==> config.mk <==
export PLATFORM = asap7
export DESIGN_NAME = motor_pwm_driver
export DESIGN_NICKNAME = d
export VERILOG_FILES = /design/src/rtl/motor_pwm_driver.sv
export SDC_FILE = /design/constraint.sdc
export NUM_CORES = 1
export LEC_CHECK = 0
export ABC_CLOCK_PERIOD_IN_PS = 390
export BUFFER_PORTS_ARGS = -buffer_cell BUFx2_ASAP7_75t_R
export CORE_ASPECT_RATIO = 1.25
export CORE_UTILIZATION = 55
export CORNER = TC
export CTS_BUF_LIST = BUFx4_ASAP7_75t_R BUFx8_ASAP7_75t_R BUFx16f_ASAP7_75t_R
export DETAILED_ROUTE_END_ITERATION = 16
export HOLD_SLACK_MARGIN = 8.0
export PLACE_DENSITY = 0.83
export SETUP_SLACK_MARGIN = 40.0
export SYNTH_ARGS = -nofsm -noshare
export SYNTH_HDL_FRONTEND = slang
export SYNTH_SLANG_ARGS = --single-unit
==> constraint.sdc <==
# times in ps, capacitances in fF
create_clock -name clk -period 390 [get_ports clk]
set_input_delay 39 -clock clk [delete_from_list [all_inputs] [get_ports clk]]
set_output_delay 39 -clock clk [all_outputs]
set_load 0.5 [all_outputs]
==> src/rtl/motor_pwm_driver.sv <==
// motor_pwm_driver: dual-channel H-bridge PWM driver with shared period counter, period-boundary command shadowing and reversal dead time
// Ports: clk, rst (async active-high); directie_driverA/B [1:0] direction commands (10 fwd, 01 rev, 00 stop, 11 invalid);
//   factor_dc_driverA/B [11:0] duty compare values; in1_X/in2_X bridge direction pins; pwm_X bridge enable;
//   period_start one-cycle period marker; dead_X dead-time indicator; cmd_err sticky invalid-code flag.
// Optional feature macro SOFT_RAMP_EN: duty ramps toward the target by RAMP_STEP per period.
// All outputs are registered from the current counter/channel state, so they trail the counter by one cycle.
module motor_pwm_driver #(
  parameter logic [11:0] PERIOD_MAX   = 12'h999,
  parameter int          DEAD_PERIODS = 2,
  parameter logic [11:0] RAMP_STEP    = 12'h040
) (
  input  logic        clk,
  input  logic        rst,
  input  logic [1:0]  directie_driverA,
  input  logic [1:0]  directie_driverB,
  input  logic [11:0] factor_dc_driverA,
  input  logic [11:0] factor_dc_driverB,
  output logic        in1_A,
  output logic        in2_A,
  output logic        in1_B,
  output logic        in2_B,
  output logic        pwm_A,
  output logic        pwm_B,
  output logic        period_start,
  output logic        dead_A,
  output logic        dead_B,
  output logic        cmd_err
);
  typedef enum logic {RUN, DEAD} state_t;
  logic [11:0] r_cnt;
  logic        r_period_start;
  logic        r_cmd_err;
  logic        w_wrap;
  logic [1:0]  w_dir_in  [2];
  logic [11:0] w_duty_in [2];
  logic [1:0]  w_pins    [2];
  logic        w_pwm     [2];
  logic        w_dead    [2];
  assign w_wrap       = r_cnt == PERIOD_MAX;
  assign w_dir_in[0]  = directie_driverA;
  assign w_dir_in[1]  = directie_driverB;
  assign w_duty_in[0] = factor_dc_driverA;
  assign w_duty_in[1] = factor_dc_driverB;
`ifdef SOFT_RAMP_EN
  // Step toward tgt by at most RAMP_STEP; differences are taken in the safe direction so nothing wraps.
  function automatic logic [11:0] f_ramp(input logic [11:0] cur, input logic [11:0] tgt);
    return (cur < tgt) ? ((tgt - cur > RAMP_STEP) ? cur + RAMP_STEP : tgt)
                       : ((cur - tgt > RAMP_STEP) ? cur - RAMP_STEP : tgt);
  endfunction
`else
  logic w_unused_ramp;
  assign w_unused_ramp = ^RAMP_STEP;
`endif
  always_ff @(posedge clk or posedge rst) begin
    if (rst) begin
      r_cnt          <= '0;
      r_period_start <= 1'b0;
      r_cmd_err      <= 1'b0;
    end else begin
      r_cnt          <= w_wrap ? '0 : r_cnt + 12'd1;
      r_period_start <= r_cnt == '0;
      if (w_wrap && (&directie_driverA || &directie_driverB)) r_cmd_err <= 1'b1;
    end
  end
  for (genvar g = 0; g < 2; g++) begin : g_ch
    state_t      r_state;
    logic [1:0]  r_dir;
    logic [11:0] r_duty;
    logic [7:0]  r_dcnt;
    logic [1:0]  r_pins;
    logic        r_pwm;
    logic        r_dead;
    logic [1:0]  w_tgt;
    logic [11:0] w_keep;
    logic [11:0] w_fresh;
    // Invalid code 11 coasts like 00.
    assign w_tgt = &w_dir_in[g] ? 2'b00 : w_dir_in[g];
`ifdef SOFT_RAMP_EN
    assign w_keep  = (w_tgt == 2'b00) ? '0 : f_ramp(r_duty, w_duty_in[g]);
    assign w_fresh = (w_tgt == 2'b00) ? '0 : f_ramp('0, w_duty_in[g]);
`else
    assign w_keep  = w_duty_in[g];
    assign w_fresh = w_duty_in[g];
`endif
    always_ff @(posedge clk or posedge rst) begin
      if (rst) begin
        r_state <= RUN;
        r_dir   <= 2'b00;
        r_duty  <= '0;
        r_dcnt  <= '0;
        r_pins  <= 2'b00;
        r_pwm   <= 1'b0;
        r_dead  <= 1'b0;
      end else begin
        r_pins <= (r_state == RUN) ? r_dir : 2'b00;
        r_pwm  <= (r_state == RUN) && (r_dir != 2'b00) && (r_cnt < r_duty);
        r_dead <= r_state == DEAD;
        if (w_wrap) begin
          if (r_state == RUN) begin
            if (w_tgt == r_dir) begin
              r_duty <= w_keep;
            end else if (w_tgt == 2'b00 || r_dir == 2'b00 || DEAD_PERIODS == 0) begin
              r_dir  <= w_tgt;
              r_duty <= w_fresh;
            end else begin
              r_state <= DEAD;
              r_dcnt  <= 8'(DEAD_PERIODS - 1);
              r_dir   <= 2'b00;
              r_duty  <= '0;
            end
          end else if (w_tgt == 2'b00 || r_dcnt == '0) begin
            r_state <= RUN;
            r_dir   <= w_tgt;
            r_duty  <= w_fresh;
          end else begin
            r_dcnt <= r_dcnt - 8'd1;
          end
        end
      end
    end
    assign w_pins[g] = r_pins;
    assign w_pwm[g]  = r_pwm;
    assign w_dead[g] = r_dead;
  end
  assign in1_A        = w_pins[0][1];
  assign in2_A        = w_pins[0][0];
  assign in1_B        = w_pins[1][1];
  assign in2_B        = w_pins[1][0];
  assign pwm_A        = w_pwm[0];
  assign pwm_B        = w_pwm[1];
  assign dead_A       = w_dead[0];
  assign dead_B       = w_dead[1];
  assign period_start = r_period_start;
  assign cmd_err      = r_cmd_err;
endmodule

; Yosys cells after proc, flatten, opt, wreduce, memory -nomap -nowiden
; Index checks and enable logic that the tools add are counted.
[totals]
register_bits = 68
input_bits = 30
out_inout_bits = 10
[op_classes]
n_reduce_logical = 27
muxes = 37
addsub = 3
magnitude_cmp = 2
n_eq_ne = 11
n_bitwise = 2
[op_table]
columns = operator, n
row1 = 12-bit 2-to-1 mux, 9
row2 = 8-bit 2-to-1 mux, 8
row3 = 12-bit less-than comparator, 2
row4 = 2-bit 2-to-1 mux, 12
row5 = 8-bit logical NOT, 2
row6 = 8-bit by 1-bit subtractor with 8-bit output (second input constant), 2
row7 = 12-bit by 1-bit adder with 12-bit output (second input constant), 1
row8 = 12-bit == test (second input constant), 1
row9 = 12-bit logical NOT, 1
row10 = 2-bit != test (second input constant), 6
row11 = 2-bit logical NOT, 4
row12 = 1-bit 2-to-1 mux, 8
row13 = 2-bit AND reduction, 4
row14 = 4-bit AND reduction, 2
row15 = 3-bit AND reduction, 2
row16 = 1-bit logical AND, 5
row17 = 1-bit logical OR, 5
row18 = 2-bit == test, 2
row19 = 2-bit by 1-bit != test with 1-bit output (second input constant), 2
row20 = 2-bit nonzero test, 2
row21 = 1-bit NOT, 2

; Depth between registers and ports, before layout
; Gate-level depths: netlist (run 1).
[depth]
ltp_word = 7
depth_mapped = 9
depth_no_buf = 6

; Worst setup path before layout (run 1)
; OpenSTA, ideal clock, no wires.
[synth_timing]
path_type = reg-to-reg
from = register r_cnt[0]
to = register r_cnt[11]
t_arrival_ps = 310.0
path_stages_with_launch = 8
slack_ps = 71.6
setup_ps = 8.4
n_path_buf = 1
required_time_ps = 381.6
path_cell_list = DFFASRHQNx1 > BUFx3 > OR4x2 > OR4x2 > OR2x2 > OR3x1 > OA211x2 > AO21x2
[synth_between]
elab_chain_cells = 2
elab_cells_between_ends = 3
[synth_rtl]
columns = element, line_no
row1 = from (decl), 30  ; logic [11:0] r_cnt;
row2 = from (signal assigned), 60  ; r_cnt <= w_wrap ? '0 : r_cnt + 12'd1;
row3 = 12-bit by 1-bit adder with 12-bit output or 12-bit == test (tied branches), "60, 39"
row4 = 12-bit 2-to-1 mux *, 60
; Mark *: on every way between the ends. The rest lies on a longest branch, timed or not.
; A chain may end at the register's enable or synchronous reset.

; Final worst setup path (run 1)
[layout_timing]
from = register r_cnt[1]
to = register g_ch[0].r_dir[0]
[layout_between]
elab_chain_cells = 2
[layout_rtl]
columns = element, line_no
row1 = 12-bit == test, 39  ; assign w_wrap = r_cnt == PERIOD_MAX;
row2 = 3-bit AND reduction (no line), -
row3 = to (signal assigned), 103  ; r_dir <= w_tgt;
row4 = to (signal assigned), 113  ; r_dir <= w_tgt;
row5 = to (decl), 67  ; logic [1:0] r_dir;
; Every way passes these cells.

==> summary.txt, run 1 <==
Floorplan
  • Die area: 145.3 um^2
  • Die Ht: 13.23 um
  • DIE WIDTH: 10.99 um
  • Starting Density: 0.5627
  • Row count: 41
  • CORE AREA: 98.63 um^2
  • Ports: 40

STA
  • Tcrit/Tclk final: 0.8726
  • Final number of setup-violating endpoints: 0
  • Skew final: 3.922 ps
  • Worst slew pin tran: 200.4 ps
  • Relative slew slack: 0.3738
  • Final hold vios: 0
  • Setup slack after layout: 49.68 ps
  • Fmax: 2938 MHz
  • Max-slew violations: 0
  • Final Critical Period: 340.3 ps
  • Final setup TNS: 0 ps
  • RSZ-0062 raised after global routing: no

Critical path
  • Crit path largest cell delay: 80 ps
  • CP delay by family, top: simple AND/OR/NAND/NOR gates
  • CP max-delay cell: DFFASRHQNx1
  • WP data required: 431 ps
  • Crit end category: register
  • Worst setup SP type: register
  • CP max FO: 14
  • CP arrival: 382 ps
  • R2R cell count: 7
  • Ordered cell list for the critical path: AND4x1 > AND3x1 > NAND2x1 > BUFx3 > OR2x2 > OR4x1 > OAI21x1
  • Worst R2R End: g_ch[0].r_dir[0]
  • Flop2flop setup slack: 50 ps
  • Crit path kind: reg2reg
  • Worst r2r src: r_cnt[1]
  • Worst path buffer plus inverter count: 1

Layout
  • Finished Layout Cells: 622
  • Fin nets: 566
  • Most frequent cells in the layout: 68 x INVx1, 68 x DFFASRHQNx1, 68 x TIEHIx1
  • ANT cells: 0
  • Fraction of layout cells with a size suffix above 1: 0.3222
  • Finished Cell Area: 67.33 um^2
  • Area Growth Syn to Fin: 21.30%
  • Filler cells: 491

Placed design
  • DP Area: 63.10 um^2
  • Worst slack, placed: 41.05 ps
  • PortBufs: 39
  • Final HPWL DP: 760.5 um
  • Routability cong.: 0.5563
  • Placed Cells incl. Taps: 576

Clocking
  • CTS HTree Levels: 3
  • CTS tree: built
  • Inserted Clock Buffers: 9
  • Root Buffer Master: BUFx4
  • Clock latency on the worst-skew pair: 62 ps
  • Total clock sinks: 68
  • Worst-path clk slew: 21 ps
  • Clock buffer depth: 2

Power
  • Reg power frac: 0.438
  • Power Density: 5497 mW/mm^2
  • Switching Fraction: 0.2914
  • Combinational Power Share: 0.159
  • Pwr Total: 370.1 uW
  • Peak VDD IR: 2.828 mV
  • Psw: 107.9 uW
  • Pleak: 0.05236 uW
  • Int Power: 262.2 uW
  • Part of the power in the clock network: 0.403

Synthesis
  • Synth Cell Area: 55.51 um^2
  • Synth warnings: 1
  • Top FF cell, synth: DFFASRHQNx1
  • Register area share after synthesis: 0.4644
  • Ys async rst share: 1.000
  • Synth cell types: 33
  • Flops & latches, synth: 68
  • Mapped Cells: 396
  • Synth Area per Inst: 0.1402 um^2

Routing
  • Drt first-iter violations: 121
  • DR WL M3: 567 um
  • Final WL: 1.033 mm
  • M4 wire length: 96 um
  • First-pass DRT Iterations: 4
  • Detail Route Antenna Nets: 0
  • Vias per cell: 6.498
  • Residual DRC: 0
  • Routed length per instance: 1.661 um
  • Vias: 4,042
  • M2 Wirelength: 327 um

Global routing
  • First-pass GRT wire length: 1.719 mm
  • Largest net degree at the start of global routing: 69
  • Remaining global-route overflow: 0
  • Aggregate global-route resource usage: 0.09009
  • Vias in the first global route: 3,794

Worst hold path
  • Hold Path Depth: 3
  • Hold path startpoint: directie_driverA[0]
  • Hold crit path type: in2reg
  • WHS Endpoint: g_ch[0].r_dir[1]

Run status
  • Status: finished, final reports clean

Job
  • Max-Cap Viols: 0
[what timing repair did]
| item | in CTS | in global routing |
|---|---|---|
| hold buffers | 25 | 1 |
| setup endpoints to repair | 9 | 16 |
| pin swaps | 0 | 0 |
| endpoints found under the hold margin | 24 | 1 |
| resized for setup | 1 | 1 |
| setup buffers | 0 | 5 |
[logic make-up (layout without fill, tap and decap cells)]
| logic type | count (synthesis) | in the layout | share of synthesized area |
|---|---|---|---|
| flip-flops | 68 | 68 | 0.4644 |
| adder cells (fa/ha/maj) | 8 | 8 | 0.01891 |
| AND/OR/NAND/NOR | 112 | 112 | 0.1847 |
| buffers and inverters | 89 | 166 | 0.08484 |
| other | 1 | 68 | 0.0007880 |
| AO/OA/AOI/OAI | 102 | 102 | 0.2002 |
| XOR/XNOR | 16 | 16 | 0.04623 |
[through the flow]
| stage | utilization | hold slack (ps) |
|---|---|---|
| floorplan | - | 44.53 |
| global placement | 0.6398 | 54.94 |
| detailed placement | 0.6398 | 55.47 |
| CTS | 0.6769 | 8.957 |
| global route | 0.6826 | 9.483 |
| finish | 0.6826 | 12.86 |
[final cells by class]
class	instances	area, um^2	area share
clock buffer	14	1.720	0.02555
tap	82	2.391	0.03551
inverter	69	3.033	0.04504
clock inverter	1	0.05832	0.0008662
multi-input combinational	238	25.09	0.3727
sequential	68	25.78	0.3828
timing repair buffer	82	6.284	0.09333
tie	68	2.974	0.04417
[power groups by stage]
stage / Combinational, uW / Clock [uW] / Sequential, uW
floorplan: 43.0 / 0 / 165
global placement: 53.4 / 0 / 166
detailed placement: 53.8 / 0 / 166
CTS: 58.5 / 151 / 162
global route: 62.3 / 158 / 162
finish: 58.9 / 149 / 162
[worst max-delay path by stage]
stage | from | to | slack [ps] | cells past startpoint
2_1_floorplan | r_cnt[0] | r_cnt[11] | 72 | 7
3_3_place_gp | r_cnt[1] | g_ch[0].r_duty[5] | 49 | 7
3_5_place_dp | r_cnt[1] | g_ch[0].r_duty[5] | 41 | 7
4_1_cts | r_cnt[1] | g_ch[1].r_dir[1] | 42 | 7
5_1_grt | r_cnt[1] | g_ch[0].r_dir[0] | 44 | 7
6_report | r_cnt[1] | g_ch[0].r_dir[0] | 50 | 7
[state kept, by name, indices dropped and copies added (netlist names)]
name,count
g_ch.r_duty,24
g_ch.r_dcnt,16
dead_B,1
dead_A,1
cmd_err,1
g_ch.r_state,2
pwm_B,1
g_ch.r_dir,4
g_ch.r_pins,4
pwm_A,1
period_start,1
r_cnt,12
[tightest hold or removal path, stage by stage]
cell	delay, ps
BUFx2	22
OR4x1	20
OAI21x1	7
[cells in the mapped netlist, types with 3 or more instances]
library cell	instances	area share
OAI21x1	8	0.017
OA21x2	19	0.035
MAJx2	8	0.019
AOI22x1	5	0.013
OR4x1	10	0.018
OR2x2	9	0.014
AO21x1	40	0.063
NOR2x1	3	0.0047
OR3x1	11	0.017
BUFx2	14	0.018
DFFASRHQNx1	68	0.46
OAI22x1	11	0.029
NAND2x1	18	0.028
BUFx3	3	0.0047
AND3x1	35	0.055
OA211x2	6	0.013
XNOR2x2	13	0.038
AND4x1	10	0.018
XOR2x2	3	0.0087
AND2x2	12	0.019
AOI21x1	6	0.013
INVx1	69	0.054
[metal layers]
| metal | track usage | part of all wire | vias up |
|---|---|---|---|
| M7 | 0 | 0 | - |
| M6 | 0 | 0 | 0 |
| M5 | 0.03202 | 0.040 | 0 |
| M4 | 0.02718 | 0.093 | 42 |
| M3 | 0.1951 | 0.55 | 264 |
| M2 | 0.1857 | 0.32 | 2191 |
| M1 | - | - | 1545 |
(Power assumes the default switching activity.)
==> run 2, diff against run 1 <==
Settings changed: CORE_ASPECT_RATIO 1.25 to not set, HOLD_SLACK_MARGIN 8.0 to not set.
==> run 2 against run 1 <==
Compared with the run above: total power decreased by 2.7%; core utilization decreased by 1.7 points; critical path type unchanged; combinational power decreased by 7.0%.
==> summary.txt, run 2 (synthesis gave the netlist of run 1 again) <==
STA
  • Hold_ws: 3.082 ps (-9.775 ps)
  • Setup slack after layout: 44.97 ps (-4.708 ps)
  • Final hold vios: 0 (unchanged)
  • Skew final: 4.564 ps (+0.6425 ps)
  • RSZ-0062 raised after global routing: no
  • Final Critical Period: 345.0 ps (+4.708 ps)
  • Relative slew slack: 0.4340 (+0.06020)
  • Final setup TNS: 0 ps (unchanged)
  • Tcrit/Tclk final: 0.8847 (+0.01207)
  • Max-slew violations: 0 (unchanged)
  • Worst slew pin tran: 181.1 ps (-19.26 ps)
  • Fmax: 2898 MHz (-1.4%)
  • Final number of setup-violating endpoints: 0 (unchanged)

Power
  • Peak VDD IR: 2.052 mV (-27%)
  • Pleak: 0.04941 uW (-5.6%)
  • Power Density: 5571 mW/mm^2 (+1.3%)
  • Pwr Total: 360.1 uW (-2.7%)

Routing
  • Drt first-iter violations: 134 (+11%)
  • Final WL: 1.035 mm (+0.19%)
  • Detail Route Antenna Nets: 0 (unchanged)
  • First-pass DRT Iterations: 3 (-1)
  • Routed length per instance: 1.775 um (+6.9%)
  • Residual DRC: 0 (unchanged)
  • Vias per cell: 6.830 (+5.1%)
  • Vias: 3,982 (-1.5%)

Clocking
  • Total clock sinks: 68 (unchanged)
  • CTS tree: built
  • Clock buffer depth: 2 (unchanged)
  • CTS HTree Levels: 3 (unchanged)
  • Inserted Clock Buffers: 9 (unchanged)
  • Clock latency on the worst-skew pair: 64 ps (about the same)
  • Post-CTS setup buffer count: 0 (unchanged)
  • Root Buffer Master: BUFx4
  • Worst-path clk slew: 26 ps (+5 ps)

Critical path
  • Crit end category: register
  • Crit path kind: reg2reg
  • CP delay by family, top: simple AND/OR/NAND/NOR gates
  • Ordered cell list for the critical path: BUFx3 > OR4x2 > OR4x2 > OR2x2 > OR3x1 > OA211x2 > AO21x2
  • Worst setup SP type: register
  • WP data required: 447 ps (+16 ps)
  • Crit path largest cell delay: 67 ps (-12 ps)
  • CP max FO: 7 (-7)
  • CP arrival: 402 ps (+20 ps)
  • CP max-delay cell: DFFASRHQNx1
  • Worst path buffer plus inverter count: 1 (unchanged)
  • Most used cell, CP: OR4x2

Layout
  • Register name with the most flops: g_ch.r_duty
  • ANT cells: 0 (unchanged)
  • Area Growth Syn to Fin: 16.47%
  • Fraction of layout cells with a size suffix above 1: 0.2818 (-0.04042)
  • Top flop regs: g_ch.r_duty (24), g_ch.r_dcnt (16), r_cnt (12)
  • Fin nets: 536 (-5.3%)
  • Most frequent cells in the layout: 68 x INVx1, 68 x DFFASRHQNx1, 68 x TIEHIx1
  • Largest register FFs: 24 (unchanged)
  • Final core utilization: 0.6658 (-0.01687)
  • Filler cells: 512 (+4.3%)

Worst hold path
  • Hold crit path type: in2reg

Floorplan
  • CORE AREA: 97.10 um^2 (-1.6%)
  • Ports: 40 (unchanged)
  • Row count: 36 (-12%)
  • Die Ht: 12.05 um (-9.0%)
  • DIE WIDTH: 12.05 um (+9.6%)
  • Die area: 145.1 um^2 (-0.18%)
  • Starting Density: 0.5716 (+0.008873)

Placed design
  • Final HPWL DP: 760.3 um (about the same)
  • PortBufs: 39 (unchanged)
  • Worst slack, placed: 38.28 ps (-2.769 ps)
  • Routability cong.: 0.5398 (-3.0%)

Job
  • Max-Cap Viols: 0 (unchanged)

Global routing
  • Remaining global-route overflow: 0 (unchanged)
  • Vias in the first global route: 3,778 (-0.42%)
  • First-pass GRT wire length: 1.735 mm (+0.93%)
  • Aggregate global-route resource usage: 0.08994 (-0.0001485)
  • Largest net degree at the start of global routing: 42 (-39%)

Run status
  • Status: finished, final reports clean
-- run 2: per-layer routing --
| layer | part of all wire | GRT usage | vias up | routed length [um] |
|---|---|---|---|---|
| M1 | - | - | 1486 | - |
| M7 | 0 | 0 | - | 0 |
| M2 | 0.33 | 0.1939 | 2171 | 344 |
| M3 | 0.53 | 0.1928 | 277 | 546 |
| M5 | 0.041 | 0.03283 | 0 | 42 |
| M4 | 0.099 | 0.01819 | 48 | 102 |
| M6 | 0 | 0 | 0 | 0 |
-- run 2: through the flow --
step | cell area (um^2) | std cells
3_3_place_gp | 62.90 | 567
3_5_place_dp | 62.90 | 567
5_1_grt | 64.65 | 583
4_1_cts | 64.65 | 583
2_1_floorplan | 58.44 | 463
6_report | 64.65 | 583
-- run 2: tightest hold or removal path, delay by kind of cell --
family / cells / cell delay (ps)
compound gates: 1 / 17
buf+inv: 1 / 15
simple gates: 1 / 13
-- run 2: worst paths after layout --
check                      depth (start not counted)  slack [ps]                end                  from
max                                                7          45          r_cnt[11]              r_cnt[3]
min                                                3           3  g_ch[1].r_duty[2]  factor_dc_driverB[2]
max reg2reg                                        7          45          r_cnt[11]              r_cnt[3]
min reg2reg                                        1          54  g_ch[1].r_dcnt[7]     g_ch[1].r_dcnt[7]
max in group asynchronous                          3         271           r_cnt[1]                   rst
min in group asynchronous                          2          17  g_ch[0].r_dcnt[0]                   rst
-- run 2: final cells by class --
class | instances | area [um^2] | area share
sequential | 68 | 25.78 | 0.3987
clock inverter | 5 | 0.4228 | 0.006540
tie | 68 | 2.974 | 0.04601
timing repair buffer | 52 | 4.039 | 0.06247
tap | 72 | 2.100 | 0.03248
clock buffer | 11 | 1.268 | 0.01962
multi-input combinational | 238 | 25.03 | 0.3872
inverter | 69 | 3.033 | 0.04691
-- run 2: report_power, final --
group          internal (uW)  switching (uW)  total, uW
clock network           64.3            79.2        144
logic                   24.1            30.7       54.8
registers                154            7.58        162
total                    243             117        360
-- run 2: timing repair --
action | CTS | global route
resized for setup | 1 | 0
setup endpoints to repair | 2 | 0
hold buffers | 0 | 0
==> run 3, diff against run 2 <==
Settings changed: ABC_CLOCK_PERIOD_IN_PS 390 to 310, CORE_UTILIZATION 55 to 54, PLACE_DENSITY 0.83 to not set, PLACE_DENSITY_LB_ADDON set to 0.12.
Clock period 390 ps to 310 ps, I/O delays scaled along.
==> run 3 against run 2 <==
Compared with the run above: critical path depth is 1 higher; setup slack worse by 35 ps; global-route usage is 0.40 points higher; total power is 25% higher; design area is 11% higher; maximum frequency is 15% higher; die area is 1.6% higher; clock-buffer cell count stayed put; clock power is 17% higher; largest power group unchanged.
==> summary.txt, run 3 (synthesis gave the netlist of run 1 again) <==
Routing
  • Vias per cell: 6.293 (-7.9%)
  • First-pass DRT Iterations: 4 (+1)
  • Residual DRC: 0 (unchanged)
  • Routed length per instance: 1.646 um (-7.3%)
  • Detail Route Antenna Nets: 0 (unchanged)
  • Final WL: 1.091 mm (+5.4%)
  • Vias: 4,172 (+4.8%)
  • Drt first-iter violations: 83 (-38%)

Clocking
  • Clock buffer depth: 2 (unchanged)
  • Inserted Clock Buffers: 9 (unchanged)
  • Clock latency on the worst-skew pair: 63 ps (about the same)
  • CTS tree: built
  • Worst-path clk slew: 21 ps (-5 ps)
  • Root Buffer Master: BUFx4
  • Total clock sinks: 68 (unchanged)
  • CTS HTree Levels: 3 (unchanged)

Critical path
  • CP max FO: 6 (-1)
  • Crit end category: register
  • WP data required: 354 ps (-93 ps)
  • Crit path kind: reg2reg
  • CP arrival: 344 ps (-58 ps)
  • Worst setup SP type: register

Placed design
  • Worst slack, placed: 1.795 ps (-36.48 ps)
  • Final HPWL DP: 770.7 um (+1.4%)
  • Routability cong.: 0.5359 (-0.72%)
  • DP Area: 65.67 um^2 (+4.4%)
  • PortBufs: 39 (unchanged)

Layout
  • Finished Cell Area: 72.04 um^2 (+11%)
  • Sequential cell area: 25.78 um^2 (unchanged)
  • Area Growth Syn to Fin: 29.79%
  • Fraction of layout cells with a size suffix above 1: 0.3803 (+0.09851)
  • Most frequent cells in the layout: 68 x INVx1, 68 x DFFASRHQNx1, 68 x TIEHIx1
  • Top flop regs: g_ch.r_duty (24), g_ch.r_dcnt (16), r_cnt (12)
  • Largest register FFs: 24 (unchanged)
  • Register name with the most flops: g_ch.r_duty
  • ANT cells: 0 (unchanged)
  • Final core utilization: 0.7141 (+0.04836)
  • Multi-input gate area: 25.38 um^2 (+1.4%)
  • Filler cells: 552 (+7.8%)
  • Fin nets: 614 (+15%)

Global routing
  • First-pass GRT wire length: 1.810 mm (+4.3%)
  • Remaining global-route overflow: 0 (unchanged)
  • Vias in the first global route: 4,165 (+10%)
  • GR M3 Demand/Resource: 0.2069 (+0.01409)
  • M2 usage: 0.1882 (-0.005707)
  • Largest net degree at the start of global routing: 69 (+64%)
  • Gr busiest metal: M3
  • M4 usage: 0.01639 (-0.001798)
  • Aggregate global-route resource usage: 0.09391 (+0.003968)

STA
  • Tcrit/Tclk final: 0.9692 (+0.08450)
  • Skew final: 4.519 ps (-0.04568 ps)
  • Relative slew slack: 0.5983 (+0.1643)
  • Final number of setup-violating endpoints: 0 (unchanged)
  • Final setup TNS: 0 ps (unchanged)
  • Hold_ws: 4.000 ps (+0.9185 ps)
  • Setup slack after layout: 9.550 ps (-35.42 ps)
  • Fmax: 3328 MHz (+15%)
  • Final Critical Period: 300.5 ps (-44.58 ps)
  • Worst slew pin tran: 128.6 ps (-52.58 ps)
  • Max-slew violations: 0 (unchanged)
  • RSZ-0062 raised after global routing: yes
  • Final hold vios: 0 (unchanged)

Floorplan
  • DIE WIDTH: 12.14 um (+0.77%)
  • Ports: 40 (unchanged)
  • Die Ht: 12.14 um (+0.77%)
  • CORE AREA: 100.9 um^2 (+3.9%)
  • Row count: 37 (+2.8%)
  • Die area: 147.3 um^2 (+1.6%)
  • Starting Density: 0.5502 (-0.02140)

Worst hold path
  • Hold crit path type: in2reg

Run status
  • Status: finished, final reports clean

Power
  • Peak VDD IR: 2.661 mV (+30%)
  • Power Density: 6238 mW/mm^2 (+12%)
  • Pleak: 0.06399 uW (+30%)

Job
  • Max-Cap Viols: 0 (unchanged)
## run 3: cell count changes in the layout (fill, tap and decap cells not counted), moves of 2 or more
cell / previous run / this run
BUFx3: 12 / 49
BUFx2: 39 / 66
BUFx6f: 1 / 14
INVx2: 1 / 5
INVx4: 4 / 0
NAND2x2: 0 / 2
## run 3: cell type report
| class | instances | area share |
|---|---|---|
| clock buffer | 11 | 0.01761 |
| tap | 74 | 0.02995 |
| multi-input combinational | 239 | 0.3524 |
| inverter | 69 | 0.04210 |
| timing repair buffer | 129 | 0.1546 |
| sequential | 68 | 0.3578 |
| tie | 68 | 0.04129 |
| clock inverter | 5 | 0.004250 |
## run 3: final timing paths
check | startpoint | end | slack [ps] | cells past startpoint
max reg2reg | r_cnt[3] | g_ch[1].r_dcnt[4] | 10 | 8
min | directie_driverA[0] | g_ch[0].r_dir[1] | 4 | 3
min in group asynchronous | rst | g_ch[1].r_dcnt[5] | 10 | 4
max in group asynchronous | rst | r_cnt[1] | 253 | 4
min reg2reg | g_ch[1].r_dcnt[7] | g_ch[1].r_dcnt[7] | 56 | 1
max | r_cnt[3] | g_ch[1].r_dcnt[4] | 10 | 8
## run 3: power breakdown
group	internal (uW)	switching [uW]
Combinational	37.1	41.1
Sequential	194	8.63
Clock	77.9	90.4
Total	309	140
## run 3: critical path, cell delays in order, from the launching register on
cell and delay, ps:
DFFASRHQNx1 68, BUFx3 26, OR4x1 37, NOR3x1 24, NAND2x2 24, BUFx3 30, OR3x1 30, OA21x2 26
OAI22x1 13
## run 3: repair_timing
action | 4_1_cts | 5_1_grt
pin swaps | 23 | 18
setup buffers | 16 | 3
resized for setup | 16 | 3
hold buffers | 27 | 0
endpoints found under the hold margin | 28 | 0
endpoints found under the setup margin | 47 | 49
gates cloned | 3 | 0
## run 3: metal layers
| layer | vias to the layer above | wire length, um |
|---|---|---|
| M7 | - | 0 |
| M6 | 0 | 0 |
| M5 | 0 | 56 |
| M4 | 47 | 72 |
| M3 | 203 | 593 |
| M2 | 2279 | 369 |
| M1 | 1643 | - |
## run 3: per-stage QoR
| stage | total power (uW) | cells |
|---|---|---|
| detailed placement | 278.5 | 598 |
| global placement | 277.6 | 598 |
| CTS | 451.6 | 660 |
| finish | 449.4 | 663 |
| global route | 466.3 | 663 |
| floorplan | 261.1 | 463 |
